## src/rtl/network_dispatcher.sv

```systemverilog
// network_dispatcher: one-to-four word distributor.
// Each input word is routed by in_dest into one of four first-word-fall-through
// FIFOs; every output port drains its FIFO under its own valid/ready handshake.
// A full destination queue stalls the input; no word is ever dropped.
// Optional feature macro: DISPATCH_BROADCAST_EN adds in_bcast, which writes the
// input word into all four queues at once when every queue has room.
module network_dispatcher #(
  parameter int DATA_W = 32,
  parameter int DEPTH  = 4
) (
  input  logic                                 clk,
  input  logic                                 rst,
  input  logic                                 in_valid,
  output logic                                 in_ready,
  input  logic [1:0]                           in_dest,
  input  logic [DATA_W-1:0]                    in_data,
`ifdef DISPATCH_BROADCAST_EN
  input  logic                                 in_bcast,
`endif
  output logic [3:0]                           out_valid,
  input  logic [3:0]                           out_ready,
  output logic [DATA_W-1:0]                    out_data [4],
  output logic [3:0][$clog2(DEPTH+1)-1:0]      out_level
);

  localparam int PW = $clog2(DEPTH);
  localparam int LW = $clog2(DEPTH+1);
  localparam logic [LW-1:0] FULL_LVL = LW'(DEPTH);

  // Storage is deliberately not reset; out_data gating hides stale entries.
  logic [DATA_W-1:0]    mem_q [4][DEPTH];
  logic [3:0][PW-1:0]   wr_ptr_q, wr_ptr_d;
  logic [3:0][PW-1:0]   rd_ptr_q, rd_ptr_d;
  logic [3:0][LW-1:0]   level_q, level_d;
  logic [3:0]           full_s;
  logic [3:0]           push_s;
  logic [3:0]           pop_s;
  logic                 bcast_s;
  logic                 accept_s;

`ifdef DISPATCH_BROADCAST_EN
  assign bcast_s = in_bcast;
`else
  assign bcast_s = 1'b0;
`endif

  // Per-queue full flags derived from the occupancy counters.
  always_comb begin
    full_s = 4'b0000;
    for (int i = 0; i < 4; i++) begin
      full_s[i] = (level_q[i] == FULL_LVL);
    end
  end

  // Input readiness: depends only on state, rst and in_dest/in_bcast, never on out_ready.
  always_comb begin
    in_ready = 1'b0;
    if (rst) begin
      in_ready = 1'b0;
    end else if (bcast_s) begin
      in_ready = ~|full_s;
    end else begin
      in_ready = ~full_s[in_dest];
    end
  end

  assign accept_s = in_valid & in_ready;

  // Push/pop decode and pointer/occupancy next-state for all four queues.
  always_comb begin
    push_s   = 4'b0000;
    pop_s    = 4'b0000;
    wr_ptr_d = wr_ptr_q;
    rd_ptr_d = rd_ptr_q;
    level_d  = level_q;
    for (int i = 0; i < 4; i++) begin
      push_s[i] = accept_s & (bcast_s | (in_dest == 2'(i)));
      pop_s[i]  = out_valid[i] & out_ready[i];
      if (push_s[i]) begin
        wr_ptr_d[i] = wr_ptr_q[i] + PW'(1);
      end else begin
        wr_ptr_d[i] = wr_ptr_q[i];
      end
      if (pop_s[i]) begin
        rd_ptr_d[i] = rd_ptr_q[i] + PW'(1);
      end else begin
        rd_ptr_d[i] = rd_ptr_q[i];
      end
      case ({push_s[i], pop_s[i]})
        2'b10:   level_d[i] = level_q[i] + LW'(1);
        2'b01:   level_d[i] = level_q[i] - LW'(1);
        default: level_d[i] = level_q[i];
      endcase
    end
  end

  // Pointer and occupancy registers with synchronous reset.
  always_ff @(posedge clk) begin
    if (rst) begin
      wr_ptr_q <= '0;
      rd_ptr_q <= '0;
      level_q  <= '0;
    end else begin
      wr_ptr_q <= wr_ptr_d;
      rd_ptr_q <= rd_ptr_d;
      level_q  <= level_d;
    end
  end

  // Queue storage write; push_s is already blocked during reset through in_ready.
  always_ff @(posedge clk) begin
    for (int i = 0; i < 4; i++) begin
      if (push_s[i]) begin
        mem_q[i][wr_ptr_q[i]] <= in_data;
      end
    end
  end

  // Output presentation: head word when the queue holds data, zeros otherwise.
  always_comb begin
    out_valid = 4'b0000;
    for (int i = 0; i < 4; i++) begin
      out_valid[i] = (level_q[i] != {LW{1'b0}});
      if (out_valid[i]) begin
        out_data[i] = mem_q[i][rd_ptr_q[i]];
      end else begin
        out_data[i] = {DATA_W{1'b0}};
      end
    end
  end

  assign out_level = level_q;

endmodule

```

## config.mk

```make
export PLATFORM = asap7
export DESIGN_NAME = network_dispatcher
export DESIGN_NICKNAME = d
export VERILOG_FILES = /design/src/rtl/network_dispatcher.sv
export SDC_FILE = /design/constraint.sdc
export NUM_CORES = 1
export LEC_CHECK = 0
export BUFFER_PORTS_ARGS = -buffer_cell BUFx3_ASAP7_75t_R
export CAP_MARGIN = 20
export CORE_MARGIN = 1
export CORE_UTILIZATION = 45
export CORNER = TC
export CTS_CLUSTER_SIZE = 12
export DETAILED_ROUTE_END_ITERATION = 8
export HOLD_SLACK_MARGIN = 6.0
export PLACE_DENSITY = 0.64
export SYNTH_ARGS = -nofsm -noshare
export SYNTH_HDL_FRONTEND = slang
export SYNTH_SLANG_ARGS = --single-unit
```

## constraint.sdc

```tcl
# times in ps, capacitances in fF
create_clock -name clk -period 420 [get_ports clk]
set_clock_uncertainty 10 [all_clocks]
set_input_delay 42 -clock clk [delete_from_list [all_inputs] [get_ports clk]]
set_output_delay 42 -clock clk [all_outputs]
set_load 5 [all_outputs]
```

==> impl_metrics.prom, run 1 <==
# TYPE chip_impl_metric gauge
chip_impl_metric{name="synth-seq-cells",unit=""} 540
chip_impl_metric{name="route.layer.m2.wl",unit="um"} 3170
chip_impl_metric{name="synth_nets",unit=""} 2925
chip_impl_metric{name="ir_drop",unit="mV"} 4.98
chip_impl_metric{name="port-buffer-count",unit=""} 185
chip_impl_metric{name="hold-worst-slack",unit="ps"} 12.4
chip_impl_metric{name="drcViolationCount",unit=""} 0
chip_impl_metric{name="slew-limit-headroom",unit="%"} 37.6
chip_impl_metric{name="finalWorstPathRequiredPeriod",unit="ps"} 404
chip_impl_metric{name="average_instance_area_after_synthesis",unit="sq um"} 0.126
chip_impl_metric{name="num-nets-final",unit=""} 3112
chip_impl_info{name="r2r-end",value="mem_q[0][28]"} 1
chip_impl_metric{name="hold-path-cell-count",unit=""} 4
chip_impl_metric{name="finalSetupTns",unit="ps"} 0
chip_impl_info{name="status",value="complete, no violations"} 1
chip_impl_metric{name="initial_utilization",unit="%"} 45.6
chip_impl_metric{name="worst_r2r_path_depth",unit=""} 7
chip_impl_metric{name="ctsHtreeMaxLevel",unit=""} 2
chip_impl_metric{name="top_level_ports",unit=""} 186
chip_impl_metric{name="syn_to_final_growth",unit="%"} 11.0
chip_impl_metric{name="gr-total-overflow",unit=""} 0
chip_impl_metric{name="antenna_violating_nets_post_route",unit=""} 0
chip_impl_metric{name="drt_first_pass_iters",unit=""} 4
chip_impl_metric{name="maxClockFrequency",unit="MHz"} 2470
chip_impl_info{name="critical_path_class",value="flop to output port"} 1
chip_impl_metric{name="yosysWarnings",unit=""} 1
chip_impl_metric{name="antenna_cells_inserted",unit=""} 0
chip_impl_metric{name="dr_total_vias",unit=""} 24600
chip_impl_metric{name="drive_above_1_share",unit="%"} 32.3
chip_impl_metric{name="grt_pass1_wl",unit="um"} 11600
chip_impl_metric{name="route.m4.wl",unit="um"} 683
chip_impl_metric{name="drv.max_cap_violation_count",unit=""} 0
chip_impl_metric{name="power_density",unit="nW/um^2"} 10500
chip_impl_info{name="min-delay-path-class",value="input port to flop"} 1
chip_impl_metric{name="vias_per_cell",unit=""} 7.35
chip_impl_metric{name="final_util",unit="%"} 50.6
chip_impl_metric{name="post_synth_instance_area",unit="sq um"} 363
chip_impl_metric{name="floorplan.die_area",unit="sq um"} 923
chip_impl_info{name="timing.hold.worst.start",value="in_data[21]"} 1
chip_impl_metric{name="final_cell_area",unit="sq um"} 403
chip_impl_metric{name="min_period_over_period",unit="%"} 96.2
chip_impl_metric{name="max-clock-path-buffers",unit=""} 3
chip_impl_metric{name="power.total",unit="uW"} 4250
chip_impl_metric{name="synth_cell_types",unit=""} 30
chip_impl_metric{name="fp-row-count",unit=""} 104
chip_impl_metric{name="worst_slew_pin_slew",unit="ps"} 200
chip_impl_metric{name="setup-violations-final",unit=""} 0
chip_impl_metric{name="coreArea",unit="sq um"} 796
chip_impl_metric{name="place_area",unit="sq um"} 377
chip_impl_metric{name="numCtsBuffers",unit=""} 50
chip_impl_info{name="cts_root_buffer",value="BUFx8_ASAP7_75t_R"} 1
chip_impl_info{name="tritoncts_clock_tree",value="built"} 1
chip_impl_metric{name="cp_data_arrival_time",unit="ps"} 352
chip_impl_metric{name="fill_cells",unit=""} 3929
chip_impl_metric{name="routed_wl",unit="um"} 7640
chip_impl_metric{name="worstSkewPairLatency",unit="ps"} 102
chip_impl_metric{name="grt_start_max_net_pins",unit=""} 97
chip_impl_metric{name="dp_hpwl",unit="um"} 5060
chip_impl_metric{name="hold_viol",unit=""} 0
chip_impl_metric{name="setup_slack_of_the_most_critical_reg_to_reg_path",unit="ps"} 36
chip_impl_info{name="grt_setup_unrepaired",value="no"} 1
chip_impl_metric{name="slew_viol_final",unit=""} 0
chip_impl_metric{name="routed_wire_length_per_instance",unit="um"} 2.28
chip_impl_metric{name="die-height",unit="um"} 30.4
chip_impl_metric{name="leakagePower",unit="uW"} 0.400
chip_impl_metric{name="worst_ep_required_time",unit="ps"} 368
chip_impl_metric{name="detailedRoute.firstIterationViolations",unit=""} 508
chip_impl_metric{name="synth-seq-area-share",unit="%"} 43.4
chip_impl_info{name="timing.rr.start",value="out_level[11]"} 1
chip_impl_info{name="critPathLaunchType",value="flop"} 1
chip_impl_metric{name="clk_pin_slew",unit="ps"} 13
chip_impl_metric{name="routed-wl-m3",unit="um"} 3630
chip_impl_metric{name="number_of_global_route_vias_before_repair",unit=""} 21900
chip_impl_metric{name="clock_sink_count",unit=""} 540
chip_impl_metric{name="placer_congestion",unit=""} 0.544
chip_impl_metric{name="post_synth_inst_count",unit=""} 2884
chip_impl_info{name="endpoint_kind",value="output port"} 1
chip_impl_metric{name="worstPathMaxFanout",unit=""} 22
chip_impl_metric{name="dieWidth",unit="um"} 30.4
chip_impl_metric{name="grt_use_total",unit="%"} 9.63
chip_impl_info{name="min_to",value="mem_q[3][21]"} 1
==> worst max-delay path, stage by stage, from the launching register on <==
cell and delay (ps):
DFFHQNx3_ASAP7_75t_R 92, BUFx3_ASAP7_75t_R 49, NAND2x1_ASAP7_75t_R 25, OA211x2_ASAP7_75t_R 30
OA21x2_ASAP7_75t_R 21, BUFx3_ASAP7_75t_R 23
==> through the flow <==
step / setup slack (ps) / cells
after floorplan: 69.3 / 2884
final: 15.9 / 3350
after global routing: 3.66 / 3350
after CTS: 2.15 / 3333
after global placement: 38.5 / 3178
after detailed placement: 35.9 / 3178
==> power by group <==
| group | switching [uW] | internal [uW] |
|---|---|---|
| registers | 138 | 1810 |
| clock network | 586 | 817 |
| logic | 420 | 479 |
| total | 1140 | 3100 |
==> state kept, by name (all words and copies together), names as in the netlist <==
signal,flops
rd_ptr_q,8
wr_ptr_q,8
mem_q,512
out_level,12
==> layout by cell type (no fill, tap or decap), drive strengths merged, types with 19 or more instances in the layout <==
cell    instances
NOR2          416
OA211         258
AND2           21
OA21          233
BUF           449
AO21          422
AND4           19
INV           294
NAND2         360
DFFHQN        540
==> cell usage after synthesis <==
cell type,count,area share (%)
DFFHQNx1_ASAP7_75t_R,540,43
AO21x1_ASAP7_75t_R,422,10
NOR2x1_ASAP7_75t_R,416,10
NAND2x1_ASAP7_75t_R,360,8.7
INVx1_ASAP7_75t_R,290,3.5
OA211x2_ASAP7_75t_R,258,8.3
OA21x2_ASAP7_75t_R,233,6.6
BUFx2_ASAP7_75t_R,186,3.7
BUFx3_ASAP7_75t_R,33,0.80
AND2x2_ASAP7_75t_R,21,0.51
BUFx6f_ASAP7_75t_R,20,0.80
AND4x1_ASAP7_75t_R,19,0.53
AND3x1_ASAP7_75t_R,16,0.39
XNOR2x2_ASAP7_75t_R,12,0.53
OR4x1_ASAP7_75t_R,10,0.28
OAI21x1_ASAP7_75t_R,7,0.23
AOI21x1_ASAP7_75t_R,6,0.19
OR3x1_ASAP7_75t_R,5,0.12
OR5x1_ASAP7_75t_R,5,0.16
BUFx12f_ASAP7_75t_R,4,0.29
AND5x1_ASAP7_75t_R,3,0.096
BUFx4f_ASAP7_75t_R,3,0.096
NAND3x1_ASAP7_75t_R,3,0.13
OR2x2_ASAP7_75t_R,3,0.072
AOI22x1_ASAP7_75t_R,2,0.080
INVx2_ASAP7_75t_R,2,0.032
XOR2x2_ASAP7_75t_R,2,0.088
AND5x2_ASAP7_75t_R,1,0.080
AOI211x1_ASAP7_75t_R,1,0.048
BUFx5_ASAP7_75t_R,1,0.032
==> logic make-up (layout without fill, tap and decap cells) <==
group / Yosys count / in the layout / share of synthesized area (%)
compound gates: 929 / 929 / 25.6
simple gates: 862 / 862 / 21.1
flops: 540 / 540 / 43.4
buf+inv: 539 / 744 / 9.29
xor+xnor: 14 / 14 / 0.619
==> layer usage <==
| layer | track usage, % | share of wire [%] | vias to the layer above |
|---|---|---|---|
| M4 | 2.02 | 8.9 | 165 |
| M3 | 19.4 | 48 | 1204 |
| M6 | 0 | 0 | 0 |
| M7 | 0 | 0 | - |
| M5 | 1.60 | 2.0 | 0 |
| M2 | 23.8 | 41 | 13500 |
| M1 | - | - | 9802 |
==> repair_timing <==
action                     CTS  global route
setup endpoints to repair  128            64
setup buffers                2            16
hold buffers                83             0
hold endpoints to repair   532             0
cloned                       0             1
resized for setup            6            10
==> how the worst max path moves through the flow <==
stage                         endpoint  slack (ps)    startpoint  depth (start not counted)
after floorplan           mem_q[1][75]          69  out_level[4]                          7
after global placement    mem_q[0][25]          39    in_dest[0]                          8
after detailed placement  mem_q[0][28]          36    in_dest[0]                          8
after CTS                 out_data[28]           2   rd_ptr_q[6]                          5
after global routing      out_data[41]           4   rd_ptr_q[4]                          5
final                     out_data[26]          16   rd_ptr_q[6]                          5
==> layout make-up <==
class | count | area (sq um) | share of cell area, %
clock buffer | 67 | 16.5 | 4.11
clock inverter | 3 | 0.671 | 0.167
inverter | 292 | 12.9 | 3.20
multi-input combinational | 1805 | 172 | 42.7
sequential | 540 | 158 | 39.1
tap | 261 | 7.61 | 1.89
timing repair buffer | 382 | 35.6 | 8.84
Power figures use the tool's default switching activity.
==> run 2: changes to the inputs <==
- CELL_PAD_IN_SITES_DETAIL_PLACEMENT: not set -> 0
- CELL_PAD_IN_SITES_GLOBAL_PLACEMENT: not set -> 1
- PLACE_DENSITY: 0.64 -> not set
- PLACE_DENSITY_LB_ADDON: not set -> 0.08
==> run 2 against run 1 <==
Net effect:
- via count decreased by 1.0%
- power increased by 0.94%
- sequential share of layout area decreased by 0.21 points
- die area unchanged
- sequential power about the same
- non-clock buffer count decreased by 1
- combinational power about the same
- critical path type unchanged
- largest cell class unchanged
==> impl_metrics.prom, run 2 (synthesis results as in run 1) <==
# TYPE chip_impl_metric gauge
chip_impl_info{name="status",value="complete, no violations"} 1
chip_impl_metric{name="initial_utilization",unit="%"} 45.6
chip_impl_metric{name="path_buf_inv",unit=""} 2
chip_impl_metric{name="min_period_over_period",unit="%"} 97.5
chip_impl_metric{name="leakagePower",unit="uW"} 0.404
chip_impl_metric{name="coreArea",unit="sq um"} 796
chip_impl_metric{name="final_cell_area",unit="sq um"} 405
chip_impl_metric{name="share_comb_of_total_power",unit="%"} 21.0
chip_impl_info{name="cts_root_buffer",value="BUFx8_ASAP7_75t_R"} 1
chip_impl_metric{name="hold_viol",unit=""} 0
chip_impl_info{name="cp_cell_sequence",value="BUFx10 > NAND2x1 > OA211x2 > OA21x2 > BUFx3"} 1
chip_impl_metric{name="numCtsBuffers",unit=""} 50
chip_impl_metric{name="pre_cts_setup_slack",unit="ps"} 19.8
chip_impl_metric{name="power_frac_clock",unit="%"} 33.6
chip_impl_metric{name="vias_per_cell",unit=""} 7.27
chip_impl_metric{name="drcViolationCount",unit=""} 0
chip_impl_metric{name="setup-violations-final",unit=""} 0
chip_impl_metric{name="placer_congestion",unit=""} 0.549
chip_impl_metric{name="routed_wl",unit="um"} 7760
chip_impl_metric{name="drt_first_pass_iters",unit=""} 4
chip_impl_metric{name="slew-limit-headroom",unit="%"} 46.5
chip_impl_metric{name="antenna_cells_inserted",unit=""} 0
chip_impl_metric{name="routed_wire_length_per_instance",unit="um"} 2.31
chip_impl_metric{name="clk_pin_slew",unit="ps"} 13
chip_impl_metric{name="worstPathMaxFanout",unit=""} 57
chip_impl_info{name="tritoncts_clock_tree",value="built"} 1
chip_impl_info{name="critical_path.slowest_cell",value="DFFHQNx3_ASAP7_75t_R"} 1
chip_impl_metric{name="die-height",unit="um"} 30.4
chip_impl_metric{name="syn_to_final_growth",unit="%"} 11.6
chip_impl_metric{name="cp_data_arrival_time",unit="ps"} 358
chip_impl_metric{name="num-nets-final",unit=""} 3111
chip_impl_metric{name="finalSetupTns",unit="ps"} 0
chip_impl_metric{name="power_density",unit="nW/um^2"} 10600
chip_impl_metric{name="largest_reg_flops",unit=""} 512
chip_impl_metric{name="fin_ws",unit="ps"} 10.3
chip_impl_metric{name="clock_sink_count",unit=""} 540
chip_impl_metric{name="slew_viol_final",unit=""} 0
chip_impl_metric{name="ir_drop",unit="mV"} 4.50
chip_impl_metric{name="grt_start_max_net_pins",unit=""} 66
chip_impl_info{name="endpoint_kind",value="output port"} 1
chip_impl_metric{name="floorplan.die_area",unit="sq um"} 923
chip_impl_metric{name="setup_slack_of_the_most_critical_reg_to_reg_path",unit="ps"} 12
chip_impl_metric{name="worstSkewPairLatency",unit="ps"} 100
chip_impl_metric{name="fp-row-count",unit=""} 104
chip_impl_metric{name="drv.max_cap_violation_count",unit=""} 0
chip_impl_metric{name="drive_above_1_share",unit="%"} 32.9
chip_impl_metric{name="maxClockFrequency",unit="MHz"} 2440
chip_impl_metric{name="hold-worst-slack",unit="ps"} 14.1
chip_impl_metric{name="dp_hpwl",unit="um"} 5040
chip_impl_metric{name="grt_use_total",unit="%"} 9.86
chip_impl_metric{name="antenna_violating_nets_post_route",unit=""} 0
chip_impl_info{name="critical_path_class",value="flop to output port"} 1
chip_impl_info{name="most-common-layout-cells",value="DFFHQNx1_ASAP7_75t_R, AO21x1_ASAP7_75t_R, NOR2x1_ASAP7_75t_R"} 1
chip_impl_metric{name="worst_ep_required_time",unit="ps"} 368
chip_impl_metric{name="top_level_ports",unit=""} 186
chip_impl_info{name="grt_setup_unrepaired",value="yes"} 1
chip_impl_metric{name="port-buffer-count",unit=""} 185
chip_impl_info{name="most_common_library_cell_in_the_layout_ignoring_fill_and_taps",value="DFFHQNx1_ASAP7_75t_R"} 1
chip_impl_metric{name="max-clock-path-buffers",unit=""} 3
chip_impl_metric{name="dieWidth",unit="um"} 30.4
chip_impl_info{name="dominant_delay_contributor_by_cell_family_on_the_critical_path",value="flip-flops"} 1
chip_impl_metric{name="internal-power",unit="uW"} 3150
chip_impl_metric{name="ctsHtreeMaxLevel",unit=""} 2
chip_impl_metric{name="critPathMaxStageDelay",unit="ps"} 81
chip_impl_metric{name="power.total",unit="uW"} 4290
chip_impl_info{name="min-delay-path-class",value="input port to flop"} 1
chip_impl_metric{name="gr-total-overflow",unit=""} 0
chip_impl_metric{name="worst_slew_pin_slew",unit="ps"} 171
chip_impl_metric{name="place_area",unit="sq um"} 377
chip_impl_metric{name="grt_pass1_wl",unit="um"} 11900
chip_impl_metric{name="sw_frac_of_total",unit="%"} 26.5
chip_impl_metric{name="number_of_global_route_vias_before_repair",unit=""} 22000
chip_impl_info{name="critPathLaunchType",value="flop"} 1
chip_impl_metric{name="fill_cells",unit=""} 4144
chip_impl_metric{name="part_of_the_total_power_dissipated_in_sequential_elements",unit="%"} 45.4
chip_impl_metric{name="detailedRoute.firstIterationViolations",unit=""} 576
chip_impl_metric{name="dr_total_vias",unit=""} 24400
chip_impl_metric{name="finalWorstPathRequiredPeriod",unit="ps"} 410
chip_impl_metric{name="switchingPower",unit="uW"} 1140
[run 2: per-layer routing]
layer,track usage (%),routed length (um),vias to the layer above
M2,25.2,3460,13400
M7,0,0,-
M3,19.3,3560,1009
M6,0,0,0
M4,1.79,562,168
M1,-,-,9801
M5,1.73,169,0
[run 2: through the flow]
stage | util, % | cells
2_1_floorplan | - | 2884
3_3_place_gp | 47.4 | 3180
3_5_place_dp | 47.4 | 3180
4_1_cts | 50.7 | 3343
5_1_grt | 50.9 | 3351
6_report | 50.9 | 3351
[run 2: final cells by class]
type / count / area, sq um / area share, %
Timing Repair Buffer: 381 / 36.3 / 8.96
Clock buffer: 72 / 17.7 / 4.36
Tap cell: 261 / 7.61 / 1.88
Multi-Input combinational cell: 1805 / 173 / 42.7
Sequential cell: 540 / 158 / 38.9
Inverter: 292 / 12.9 / 3.18
[run 2: final timing paths]
| kind | from | endpoint | cells past startpoint |
|---|---|---|---|
| setup / recovery | rd_ptr_q[0] | out_data[114] | 5 |
| hold / removal | in_data[4] | mem_q[3][68] | 4 |
| setup reg to reg | out_level[9] | mem_q[0][7] | 7 |
| hold reg to reg | mem_q[0][12] | mem_q[0][12] | 2 |
[run 2: worst reg2reg max path, stage by stage, from the launching register on]
cell                  delay [ps]
DFFHQNx1_ASAP7_75t_R          68
AND4x1_ASAP7_75t_R            29
AO21x1_ASAP7_75t_R            25
OR5x1_ASAP7_75t_R             70
OR4x1_ASAP7_75t_R             92
BUFx3_ASAP7_75t_R             53
BUFx3_ASAP7_75t_R             26
OA21x2_ASAP7_75t_R            23
[run 2: power by group through the flow]
stage / clock [uW] / sequential [uW] / combinational [uW]
floorplan: 0 / 1970 / 724
global placement: 0 / 1980 / 859
detailed placement: 0 / 1980 / 865
CTS: 1460 / 1950 / 900
global route: 1510 / 1950 / 948
finish: 1440 / 1950 / 902
[run 2: timing repair]
| action | in CTS | in global routing |
|---|---|---|
| gates resized for setup | 30 | 22 |
| hold buffers | 83 | 0 |
| setup endpoints to repair | 128 | 85 |
| pin swaps | 19 | 5 |
| setup buffers | 6 | 8 |
| endpoints found under the hold margin | 531 | 0 |
| gates cloned | 2 | 0 |
==> run 3: changes to the inputs <==
- CTS_BUF_LIST: not set -> BUFx4_ASAP7_75t_R BUFx8_ASAP7_75t_R
- GPL_ROUTABILITY_DRIVEN: not set -> 1
==> run 3 against run 2 <==
Net effect:
- via count is 0.35% higher
- clock power is 7% lower
- utilization down 0.22 points
- sequential share of layout area up 0.17 points
- critical path depth fell by 1
- cell count up 0.95%
- cell area shrank 0.42%
- register-to-register slack better by 2 ps
- wire length is 0.45% higher
- largest power group unchanged
==> impl_metrics.prom, run 3 (synthesis results as in run 1) <==
# TYPE chip_impl_metric gauge
chip_impl_metric{name="internal-power",unit="uW"} 3070
chip_impl_metric{name="worst_slew_pin_slew",unit="ps"} 170
chip_impl_metric{name="part_of_the_total_power_dissipated_in_sequential_elements",unit="%"} 46.5
chip_impl_metric{name="drcViolationCount",unit=""} 0
chip_impl_metric{name="antenna_violating_nets_post_route",unit=""} 0
chip_impl_metric{name="ctsHtreeMaxLevel",unit=""} 3
chip_impl_metric{name="vias_per_cell",unit=""} 7.23
chip_impl_metric{name="dp_hpwl",unit="um"} 5040
chip_impl_metric{name="antenna_cells_inserted",unit=""} 0
chip_impl_metric{name="largest_reg_flops",unit=""} 512
chip_impl_metric{name="worst_ep_required_time",unit="ps"} 368
chip_impl_metric{name="clock_sink_count",unit=""} 540
chip_impl_metric{name="numCtsBuffers",unit=""} 68
chip_impl_metric{name="power_frac_clock",unit="%"} 32.1
chip_impl_metric{name="slew-limit-headroom",unit="%"} 46.8
chip_impl_metric{name="switchingPower",unit="uW"} 1100
chip_impl_info{name="status",value="complete, no violations"} 1
chip_impl_info{name="critPathLaunchType",value="flop"} 1
chip_impl_info{name="most-common-layout-cells",value="DFFHQNx1_ASAP7_75t_R, AO21x1_ASAP7_75t_R, NOR2x1_ASAP7_75t_R"} 1
chip_impl_metric{name="hold_viol",unit=""} 0
chip_impl_metric{name="drt_first_pass_iters",unit=""} 4
chip_impl_metric{name="power.total",unit="uW"} 4170
chip_impl_info{name="critical_path_class",value="flop to output port"} 1
chip_impl_metric{name="ir_drop",unit="mV"} 3.42
chip_impl_metric{name="placer_congestion",unit=""} 0.549
chip_impl_metric{name="num-nets-final",unit=""} 3115
chip_impl_metric{name="gr-total-overflow",unit=""} 0
chip_impl_metric{name="grt_start_max_net_pins",unit=""} 66
chip_impl_metric{name="dr_total_vias",unit=""} 24500
chip_impl_metric{name="sw_frac_of_total",unit="%"} 26.4
chip_impl_metric{name="coreArea",unit="sq um"} 796
chip_impl_info{name="critical_path.slowest_cell",value="DFFHQNx3_ASAP7_75t_R"} 1
chip_impl_info{name="dominant_delay_contributor_by_cell_family_on_the_critical_path",value="compound AO/OA/AOI/OAI gates"} 1
chip_impl_metric{name="routed_wire_length_per_instance",unit="um"} 2.30
chip_impl_metric{name="drive_above_1_share",unit="%"} 33.4
chip_impl_metric{name="cp_data_arrival_time",unit="ps"} 355
chip_impl_metric{name="hold-worst-slack",unit="ps"} 13.0
chip_impl_metric{name="critPathMaxStageDelay",unit="ps"} 76
chip_impl_info{name="tritoncts_clock_tree",value="built"} 1
chip_impl_metric{name="slew_viol_final",unit=""} 0
chip_impl_metric{name="max-clock-path-buffers",unit=""} 3
chip_impl_metric{name="drv.max_cap_violation_count",unit=""} 0
chip_impl_metric{name="worstSkewPairLatency",unit="ps"} 89
chip_impl_metric{name="dieWidth",unit="um"} 30.4
chip_impl_metric{name="share_comb_of_total_power",unit="%"} 21.4
chip_impl_metric{name="setup-violations-final",unit=""} 0
chip_impl_metric{name="maxClockFrequency",unit="MHz"} 2460
chip_impl_info{name="cts_root_buffer",value="BUFx8_ASAP7_75t_R"} 1
chip_impl_metric{name="min_period_over_period",unit="%"} 96.9
chip_impl_metric{name="grt_use_total",unit="%"} 9.91
chip_impl_metric{name="number_of_global_route_vias_before_repair",unit=""} 22100
chip_impl_metric{name="routed_wl",unit="um"} 7790
chip_impl_metric{name="die-height",unit="um"} 30.4
chip_impl_info{name="cp_cell_sequence",value="BUFx24 > OA211x2 > OA21x2 > BUFx3"} 1
chip_impl_metric{name="leakagePower",unit="uW"} 0.397
chip_impl_metric{name="fp-row-count",unit=""} 104
chip_impl_metric{name="initial_utilization",unit="%"} 45.6
chip_impl_metric{name="path_buf_inv",unit=""} 2
chip_impl_metric{name="port-buffer-count",unit=""} 185
chip_impl_info{name="min-delay-path-class",value="input port to flop"} 1
chip_impl_metric{name="worstPathMaxFanout",unit=""} 33
chip_impl_metric{name="clk_pin_slew",unit="ps"} 15
chip_impl_metric{name="power_density",unit="nW/um^2"} 10300
chip_impl_info{name="most_common_library_cell_in_the_layout_ignoring_fill_and_taps",value="DFFHQNx1_ASAP7_75t_R"} 1
chip_impl_metric{name="grt_pass1_wl",unit="um"} 11900
chip_impl_metric{name="floorplan.die_area",unit="sq um"} 923
chip_impl_metric{name="detailedRoute.firstIterationViolations",unit=""} 617
chip_impl_metric{name="syn_to_final_growth",unit="%"} 11.2
chip_impl_metric{name="top_level_ports",unit=""} 186
chip_impl_metric{name="finalWorstPathRequiredPeriod",unit="ps"} 407
chip_impl_info{name="endpoint_kind",value="output port"} 1
run 3: changes by cell type in the layout (fill, tap and decap cells not counted), sizes merged:
cell  previous run  this run
BUF            453       477
INV            292       300
run 3: metal layers:
metal	vias up	GRT usage (%)	wire length [um]
M5	0	1.91	198
M1	9838	-	-
M7	-	0	0
M2	13500	25.3	3490
M4	194	2.17	555
M3	958	19.0	3550
M6	0	0	0
run 3: layout make-up:
cell class / instances / area, sq um
Fill cell: 4178 / 393
Multi-Input combinational cell: 1805 / 172
Sequential cell: 540 / 158
Timing Repair Buffer: 367 / 34.7
Clock buffer: 110 / 17.4
Inverter: 292 / 12.9
Tap cell: 261 / 7.61
Clock inverter: 8 / 0.481
run 3: power groups by stage:
stage               sequential [uW]  clock [uW]  combinational [uW]
global route                   1950        1410                 939
global placement               1980           0                 859
floorplan                      1970           0                 724
finish                         1940        1340                 893
CTS                            1940        1350                 889
detailed placement             1980           0                 865
run 3: worst paths after layout:
check	cells after the start	slack [ps]	end	start
setup reg to reg	7	14	mem_q[0][7]	out_level[9]
hold / removal	5	13	wr_ptr_q[5]	rst
setup / recovery	4	13	out_data[14]	rd_ptr_q[6]
hold reg to reg	2	56	mem_q[0][12]	mem_q[0][12]
run 3: timing repair:
item,in CTS,in global routing
cloned,1,1
endpoints found under the hold margin,525,0
pin swaps,8,10
setup buffers,1,5
setup endpoints to repair,90,69
hold buffers,77,0
gates resized for setup,15,12
run 3: tightest hold or removal path: stages:
cell and delay (ps):
BUFx2_ASAP7_75t_R 13, BUFx3_ASAP7_75t_R 20, BUFx2_ASAP7_75t_R 25, OR3x1_ASAP7_75t_R 17, INVx1_ASAP7_75t_R 6
run 3: per-stage QoR:
stage	setup TNS (ps)	instances	area, sq um	utilization, %	setup WS [ps]
2_1_floorplan	0	2884	363	-	69.3
3_3_place_gp	0	3180	377	47.4	23.8
3_5_place_dp	0	3180	377	47.4	19.8
4_1_cts	0	3377	402	50.5	0.529
5_1_grt	-0.178	3383	403	50.6	-0.0998
6_report	0	3383	403	50.6	12.9
